<file path="config.mk">
export PLATFORM = asap7
export DESIGN_NAME = pipe_array_mult
export DESIGN_NICKNAME = d
export VERILOG_FILES = /design/src/rtl/pipe_array_mult.sv
export SDC_FILE = /design/constraint.sdc
export NUM_CORES = 1
export LEC_CHECK = 0
export ABC_AREA = 1
export BUFFER_PORTS_ARGS = -buffer_cell BUFx2_ASAP7_75t_R
export CAP_MARGIN = 20
export CORE_MARGIN = 1
export CORE_UTILIZATION = 50
export CORNER = TC
export CTS_BUF_LIST = BUFx8_ASAP7_75t_R
export CTS_CLUSTER_SIZE = 30
export DETAILED_ROUTE_END_ITERATION = 10
export GPL_ROUTABILITY_DRIVEN = 0
export HOLD_SLACK_MARGIN = 5.0
export PLACE_DENSITY = 0.72
export SYNTH_ARGS = -nofsm -noshare
export SYNTH_HDL_FRONTEND = slang
export SYNTH_SLANG_ARGS = --single-unit
</file>
<file path="constraint.sdc">
# times in ps, capacitances in fF
create_clock -name clk -period 445 [get_ports clk]
set_input_delay 44.5 -clock clk [delete_from_list [all_inputs] [get_ports clk]]
set_output_delay 44.5 -clock clk [all_outputs]
set_load 1 [all_outputs]
</file>
<file path="src/rtl/pipe_array_mult.sv">
// Pipelined Baugh-Wooley array multiplier with valid/ready handshakes.
// Each stage folds ROWS_PER_STAGE partial-product rows into a running 2*WIDTH sum.
module pipe_array_mult #(
  parameter int unsigned WIDTH          = 8,
  parameter int unsigned ROWS_PER_STAGE = 2
) (
  input  logic               clk,
  input  logic               rst_n,
  input  logic               in_valid,
  output logic               in_ready,
  input  logic [WIDTH-1:0]   in_x,
  input  logic [WIDTH-1:0]   in_y,
  input  logic               in_signed,
  output logic               out_valid,
  input  logic               out_ready,
  output logic [2*WIDTH-1:0] out_p,
  output logic               out_signed,
  output logic               busy
);

  localparam int unsigned STAGES = (WIDTH + ROWS_PER_STAGE - 1) / ROWS_PER_STAGE;
  localparam int unsigned PW     = 2 * WIDTH;
  localparam logic [PW-1:0] BW_CONST = (PW'(1) << WIDTH) | (PW'(1) << (PW - 1));

  // Row i of the partial-product array; in signed mode the bits where exactly one of
  // (row, column) is the MSB are inverted, completed by BW_CONST.
  function automatic logic [PW-1:0] pp_row(input logic [WIDTH-1:0] x, input logic yb,
                                           input int unsigned i, input logic sgn);
    logic [PW-1:0] row;
    logic          b;
    row = '0;
    for (int unsigned j = 0; j < WIDTH; j++) begin
      b = x[j] & yb;
      if (sgn && ((i == WIDTH - 1) != (j == WIDTH - 1))) b = ~b;
      row = row | (PW'(b) << (i + j));
    end
    return row;
  endfunction

  logic [STAGES-1:0]            vld_q;
  logic [STAGES-1:0]            sgn_q;
  logic [STAGES-1:0][WIDTH-1:0] x_q;
  logic [STAGES-1:0][WIDTH-1:0] y_q;
  logic [STAGES-1:0][PW-1:0]    sum_q;
  logic [STAGES-1:0][PW-1:0]    sum_d;
  logic                         stall;

  assign stall      = vld_q[STAGES-1] && !out_ready;
  assign in_ready   = !stall;
  assign out_valid  = vld_q[STAGES-1];
  assign out_p      = sum_q[STAGES-1];
  assign out_signed = sgn_q[STAGES-1];
  assign busy       = |vld_q;

  always_comb begin
    sum_d = '0;
    sum_d[0] = in_signed ? BW_CONST : '0;
    for (int unsigned i = 0; i < WIDTH; i++) begin
      if (i / ROWS_PER_STAGE == 0) sum_d[0] = sum_d[0] + pp_row(in_x, in_y[i], i, in_signed);
    end
    for (int unsigned k = 1; k < STAGES; k++) begin
      sum_d[k] = sum_q[k-1];
      for (int unsigned i = 0; i < WIDTH; i++) begin
        if (i / ROWS_PER_STAGE == k) begin
          sum_d[k] = sum_d[k] + pp_row(x_q[k-1], y_q[k-1][i], i, sgn_q[k-1]);
        end
      end
    end
  end

  // Bubbles travel with the pipeline; everything freezes together on stall.
  always_ff @(posedge clk or negedge rst_n) begin
    if (!rst_n) begin
      vld_q <= '0;
      sgn_q <= '0;
      x_q   <= '0;
      y_q   <= '0;
      sum_q <= '0;
    end else if (!stall) begin
      vld_q[0] <= in_valid;
      sgn_q[0] <= in_signed;
      x_q[0]   <= in_x;
      y_q[0]   <= in_y;
      sum_q[0] <= sum_d[0];
      for (int unsigned k = 1; k < STAGES; k++) begin
        vld_q[k] <= vld_q[k-1];
        sgn_q[k] <= sgn_q[k-1];
        x_q[k]   <= x_q[k-1];
        y_q[k]   <= y_q[k-1];
        sum_q[k] <= sum_d[k];
      end
    end
  end

  logic unused_last;
  assign unused_last = ^{x_q[STAGES-1], y_q[STAGES-1]};

endmodule

</file>
==> out/metrics.csv, run 1 <==
metric,value,unit
result of the run,completed,
Comb pwr share,66.9,%
net switching fraction of the power,44.43,%
largest net degree at the start of global routing,105,
crit share post-route,98.84,%
global-route wire length before repair,2.508,mm
global-route track usage on M4,2.206,%
detailed router's first-iteration violation count,107,
Worst-Margin Slew,218.8,ps
Max Transition Viols Final,0,
Core Rows,50,
shortest clock period the worst path allows after layout,439.8,ps
die area,243.2,um^2
fillers,964,
half-perimeter wire length after detailed placement,1.108,mm
Overall Global Routing Usage,7.803,%
GRT Residual Overflow,0,
Post-synth ARST share,100.0,%
Post-DRT Antenna Nets,0,
Worst Setup Path Type,flip-flop to flip-flop,
detailed-route via count,5584,
initial standard-cell utilization of the core,50.51,%
required time at the endpoint of the critical path,480,ps
type of element launching the critical path,flip-flop,
PortBufs,40,
crit-path max cell delay,78,ps
area of the mapped netlist,92.42,um^2
type of element capturing the critical path,flip-flop,
die span in y,15.60,um
total clock sinks,96,
Max Fclk,2.274,GHz
gr busiest metal,M3,
switching power of the nets,940.0,uW
Synth Area per Inst,0.1347,um^2
"crit path setup slack, layout",5.180,ps
most frequent cells in the layout,"102 x NOR2x1_ASAP7_75t_R, 96 x DFFASRHQNx1_ASAP7_75t_R, 96 x TIEHIx1_ASAP7_75t_R, 89 x INVx1_ASAP7_75t_R, 87 x AO21x1_ASAP7_75t_R",
Slowest cell on crit path,DFFASRHQNx1_ASAP7_75t_R,
CTS Root Cell,BUFx8_ASAP7_75t_R,
post-DR wirelength/cell,1.557,um
register area share after synthesis,39.38,%
most common library cell in the layout ignoring fill and taps,NOR2x1_ASAP7_75t_R,
top_reg_cell synth,DFFASRHQNx1_ASAP7_75t_R,
area of the multi-input gates,48.57,um^2
clock buffer count from CTS,9,
net count reported at finish,873,
length of routed M3 wiring,806,um
reported max-cap violation count,0,
Die W,15.60,um
maximum ir drop on the vdd rail,5.299,mV
flip-flop and latch area,36.39,um^2
Pre-Repair DR Iteration Count,4,
GR M2 Demand/Resource,15.83,%
gate count after technology mapping,686,
largest clock skew in the final design,5.222,ps
post_cts resized,0,
proportion of power drawn by the clock network,8.9,%
vias in the first global route,5680,
Max-Slew Margin vs Limit,31.62,%
class of the most critical hold timing path,input port to flip-flop,
total power per unit cell area,20110,mW/mm^2
crit-path max FO,4,
unrepaired setup endpoints after global routing,yes,
"Area growth, synth to finish",13.82,%
TritonCTS clock tree,done,
routed length on M2,512,um
wire length on M4,90,um
ant diodes,0,
CP cell instances,NOR2x1 -> XOR2x2 -> FAx1 -> AND2x2 -> FAx1 -> INVx1 -> FAx1 -> INVx1 -> AO21x1 -> AOI21x1 -> OAI21x1 -> XOR2x2 -> OAI21x1,
share of layout cells above drive strength 1,22.25,%
aggregate routed wire length,1.443,mm
DRC,0,
pre-CTS worst setup slack,-0.6266,ps
Vias per Instance,6.024,
number of library cell types mapped by synthesis,33,
count of synthesis-stage warnings from yosys,1,
latest clock arrival within the worst-skew pair,58,ps
number of top-level pins,41,
Final setup violation count,0,
WP data arrival,475,ps
count of buffer and inverter cells on the critical path,2,
leakage power figure,64.63,nW
most frequent cell on the critical path,FAx1_ASAP7_75t_R,
M3 global-route usage,17.70,%
CTS clock-pin slew for the worst setup and hold paths,21,ps
worst-case clock buffer depth,2,
category of cells accounting for the largest share of critical-path delay,adder cells,
final hold slack,7.572,ps
core area,183.0,um^2
CTS H-tree lvls,3,
internal power contribution,1.176,mW
Synth Register Bits,96,
total power,2.116,mW
cell area after layout,105.2,um^2
Final Hold Viols,0,
Sequential Power Share,24.2,%
placed instance count,892,
"count of placed standard cells in the final layout, fillers left out",927,
area after detailed placement,100.5,um^2
final timing paths:
| check | slack, ps | end | startpoint | cells after the start |
|---|---|---|---|---|
| worst max-delay path | 5 | out_p[14] | y_q[23] | 13 |
| worst min-delay path | 8 | y_q[3] | in_y[3] | 2 |
| worst max register to register | 5 | out_p[14] | y_q[23] | 13 |
| worst min register to register | 56 | out_p[7] | out_p[7] | 1 |
| max in group asynchronous | 331 | sum_q[3] | rst_n | 2 |
| min in group asynchronous | 9 | out_p[13] | rst_n | 1 |
worst reg2reg max path, stage delays in order (launching register included):
cell                     delay, ps
DFFASRHQNx1_ASAP7_75t_R         78
NOR2x1_ASAP7_75t_R              19
XOR2x2_ASAP7_75t_R              32
FAx1_ASAP7_75t_R                57
AND2x2_ASAP7_75t_R              34
FAx1_ASAP7_75t_R                25
INVx1_ASAP7_75t_R               26
FAx1_ASAP7_75t_R                27
INVx1_ASAP7_75t_R               23
AO21x1_ASAP7_75t_R              27
AOI21x1_ASAP7_75t_R             18
OAI21x1_ASAP7_75t_R             13
XOR2x2_ASAP7_75t_R              28
OAI21x1_ASAP7_75t_R             11
registers in the layout (all words and copies together) (netlist names):
name / count
out_p: 16
sgn_q: 4
sum_q: 36
vld_q: 4
x_q: 24
y_q: 12
per-stage QoR:
stage | TNS [ps] | util, %
after floorplan | 0 | -
after global placement | 0 | 54.94
after detailed placement | -0.6266 | 54.94
after CTS | 0 | 56.92
after global routing | -9.228 | 57.49
final | 0 | 57.49
cells by family (layout without fill, tap and decap cells):
logic type | Yosys count | after routing | share of synthesized area [%]
AO/OA/AOI/OAI | 157 | 157 | 17.16
XOR/XNOR | 36 | 36 | 6.279
adder cells (fa/ha/maj) | 31 | 31 | 6.768
buffers and inverters | 136 | 182 | 8.030
flip-flops | 96 | 96 | 39.38
other | 1 | 96 | 0.04733
AND/OR/NAND/NOR | 229 | 229 | 22.34
Yosys cell counts (2+ instances only):
cell type,instances,area share (%)
OA21x2_ASAP7_75t_R,11,1.2
OR2x2_ASAP7_75t_R,7,0.66
AO32x1_ASAP7_75t_R,2,0.25
AOI211x1_ASAP7_75t_R,2,0.38
AO21x1_ASAP7_75t_R,87,8.2
DFFASRHQNx1_ASAP7_75t_R,96,39
XNOR2x2_ASAP7_75t_R,11,1.9
XOR2x2_ASAP7_75t_R,23,4.0
INVx2_ASAP7_75t_R,5,0.32
BUFx3_ASAP7_75t_R,5,0.47
OR3x1_ASAP7_75t_R,6,0.57
OAI22x1_ASAP7_75t_R,4,0.63
OAI21x1_ASAP7_75t_R,33,4.2
AND2x2_ASAP7_75t_R,34,3.2
XOR2x1_ASAP7_75t_R,2,0.38
INVx1_ASAP7_75t_R,89,4.2
BUFx2_ASAP7_75t_R,35,2.8
NAND2x1_ASAP7_75t_R,69,6.5
NOR2x1_ASAP7_75t_R,102,9.7
NAND3x1_ASAP7_75t_R,5,0.87
AOI21x1_ASAP7_75t_R,16,2.0
AND3x1_ASAP7_75t_R,2,0.19
FAx1_ASAP7_75t_R,30,6.6
layer usage:
layer  part of all wire, %  vias to the layer above
M1                       -                     2224
M2                      35                     3152
M3                      56                      177
M4                     6.2                       31
M5                     2.3                        0
M6                       0                        0
M7                       0                        -
what timing repair did:
action                                  in CTS  in global routing
setup buffers                                3                 11
hold buffers                                 4                  1
pin swaps                                    2                  8
endpoints found under the hold margin        4                  1
endpoints found under the setup margin       2                  8
final cells by class:
cell class / count / share of cell area, %
Tap cell: 100 / 2.772
Sequential cell: 96 / 34.59
Timing Repair Buffer: 71 / 5.461
Multi-Input combinational cell: 453 / 46.17
Clock buffer: 9 / 1.497
Clock inverter: 7 / 1.428
Inverter: 95 / 4.089
Tie cell: 96 / 3.992
power by group through the flow:
stage	logic [mW]	clock network [mW]	registers [mW]
after detailed placement	1.37	0	0.522
final	1.42	0.187	0.512
after floorplan	1.26	0	0.509
after global placement	1.35	0	0.520
after CTS	1.38	0.190	0.515
after global routing	1.49	0.199	0.521
Note: power is estimated with default switching activity, not from simulation.
==> run 2, diff against run 1 <==
CORE_UTILIZATION = 30   (was 50)
PLACE_DENSITY = not set   (was 0.72)
REMOVE_ABC_BUFFERS = 1   (was not set)
clock period = 363 ps   (was 445 ps; I/O delays follow)
==> run 2 against run 1 <==
Net effect: the flow now finishes with violations (setup timing); via count is 6.6% higher; global-route usage is 2.6 points lower; power is 39% higher; maximum frequency is 5.4% higher; final cell count is 14% higher; sequential power is 20% higher; cell area is 11% higher; critical endpoint unchanged.
==> out/metrics.csv, run 2 (synthesis results as in run 1) <==
metric,value,unit
aggregate routed wire length,1.569,mm
most frequent cells in the layout,"108 x BUFx3_ASAP7_75t_R, 100 x NOR2x1_ASAP7_75t_R, 96 x DFFASRHQNx1_ASAP7_75t_R, 96 x TIEHIx1_ASAP7_75t_R, 87 x AO21x1_ASAP7_75t_R",
"crit path setup slack, layout",-54.26,ps
Post-DRT Antenna Nets,0,
net switching fraction of the power,41.84,%
number of top-level pins,41,
Max Fclk,2.397,GHz
Comb pwr share,71.8,%
die area,382.3,um^2
result of the run,"complete, but fails checks",
detailed-route via count,5954,
type of element launching the critical path,flip-flop,
proportion of power drawn by the clock network,7.3,%
crit-path max FO,3,
latest clock arrival within the worst-skew pair,58,ps
routed length on M2,636,um
half-perimeter wire length after detailed placement,1.161,mm
core area,302.3,um^2
Slowest cell on crit path,DFFASRHQNx1_ASAP7_75t_R,
initial standard-cell utilization of the core,30.57,%
worst-case clock buffer depth,2,
largest clock skew in the final design,4.817,ps
reported max-cap violation count,0,
Core Rows,64,
clock buffer count from CTS,9,
violations in the final reports,setup timing,
unrepaired setup endpoints after global routing,yes,
wire length on M4,77,um
share of layout cells above drive strength 1,33.69,%
post-DR wirelength/cell,1.480,um
Die W,19.55,um
crit-path max cell delay,71,ps
required time at the endpoint of the critical path,397,ps
"flip-flop count of the largest register, all copies and words added",36,
CTS Root Cell,BUFx8_ASAP7_75t_R,
net count reported at finish,978,
pre-CTS worst setup slack,-54.30,ps
Max Transition Viols Final,0,
total power,2.943,mW
area of the multi-input gates,49.85,um^2
Worst-Margin Slew,202.6,ps
total power per unit cell area,25210,mW/mm^2
length of routed M3 wiring,829,um
Final setup violation count,14,
vias in the first global route,5706,
uppermost signal routing layer after detailed routing,M5,
PortBufs,40,
CP cell instances,NOR2x1 -> XOR2x2 -> FAx1 -> AND2x2 -> FAx1 -> INVx1 -> FAx1 -> INVx1 -> AO21x1 -> AOI21x1 -> OAI21x1 -> XOR2x2 -> OAI21x1,
GRT Residual Overflow,0,
shortest clock period the worst path allows after layout,417.3,ps
largest net degree at the start of global routing,105,
CTS clock-pin slew for the worst setup and hold paths,19,ps
most common library cell in the layout ignoring fill and taps,BUFx3_ASAP7_75t_R,
Pre-Repair DR Iteration Count,3,
fillers,1473,
detailed router's first-iteration violation count,100,
die span in y,19.55,um
class of the most critical hold timing path,input port to flip-flop,
"Area growth, synth to finish",26.30,%
most frequent cell on the critical path,FAx1_ASAP7_75t_R,
CTS H-tree lvls,3,
WP data arrival,452,ps
Sequential Power Share,20.9,%
crit share post-route,114.9,%
ant diodes,0,
Overall Global Routing Usage,5.219,%
Max-Slew Margin vs Limit,36.68,%
total clock sinks,96,
DRC,0,
type of element capturing the critical path,flip-flop,
switching power of the nets,1.231,mW
Worst Setup Path Type,flip-flop to flip-flop,
internal power contribution,1.712,mW
flip-flop and latch area,36.39,um^2
Final Hold Viols,0,
leakage power figure,79.57,nW
Vias per Instance,5.617,
maximum ir drop on the vdd rail,6.263,mV
TritonCTS clock tree,done,
register containing the most flip-flops in the final layout,sum_q,
global-route wire length before repair,2.615,mm
run 2: changes by cell type in the layout (fill, tap and decap cells not counted), sizes merged:
cell,before,now
BUF,80,185
CKINVDC,3,2
INV,99,100
run 2: what timing repair did:
item                       CTS  global route
hold buffers                16             1
gates resized for setup     17            23
setup buffers               18            15
pin swaps                   31            42
setup endpoints to repair   20            19
hold endpoints to repair    17            12
run 2: critical path, delay by kind of cell, from the launching register on:
kind / cells / cell delay (ps)
adder cells (fa/ha/maj): 3 / 104
flip-flops: 1 / 71
AO/OA/AOI/OAI: 4 / 66
XOR/XNOR: 2 / 59
AND/OR/NAND/NOR: 2 / 52
buffers and inverters: 2 / 42
run 2: path summary, 6_finish.rpt:
kind                            from   endpoint  slack (ps)  cells past startpoint
setup / recovery             y_q[23]  out_p[14]         -54                     13
hold / removal             out_ready  sum_q[42]           9                      3
setup reg to reg             y_q[23]  out_p[14]         -54                     13
hold reg to reg             out_p[7]   out_p[7]          57                      1
max in group asynchronous      rst_n  sum_q[34]         285                      3
min in group asynchronous      rst_n   sgn_q[3]          17                      3
run 2: routing by layer:
metal | vias up | track usage [%]
M5 | 0 | 1.095
M2 | 3352 | 11.54
M1 | 2436 | -
M6 | 0 | 0
M7 | - | 0
M3 | 140 | 11.16
M4 | 26 | 1.486
run 2: through the flow:
step | cells | TNS (ps) | util, % | instance area (um^2) | hold WS (ps)
CTS | 1048 | -304.3 | 37.85 | 114.4 | 5.631
floorplan | 740 | -28112 | - | 93.44 | 15.14
global placement | 999 | -586.5 | 35.85 | 108.4 | 56.57
finish | 1060 | -300.5 | 38.61 | 116.7 | 8.629
detailed placement | 999 | -694.9 | 35.85 | 108.4 | 56.96
global route | 1060 | -573.6 | 38.61 | 116.7 | 6.430
run 2: power groups by stage:
stage | sequential [mW] | combinational [mW] | clock [mW]
finish | 0.616 | 2.11 | 0.214
global placement | 0.626 | 1.93 | 0
floorplan | 0.634 | 1.51 | 0
detailed placement | 0.628 | 1.94 | 0
global route | 0.626 | 2.23 | 0.227
CTS | 0.619 | 2.03 | 0.219
run 2: layout make-up:
class / count / share of cell area (%)
tie cells: 96 / 3.597
well taps: 128 / 3.198
inverters: 95 / 3.747
flip-flops and latches: 96 / 31.18
clock buffers: 9 / 1.349
multi-input cells: 453 / 42.71
clock inverters: 7 / 0.9118
repair buffers: 176 / 13.32
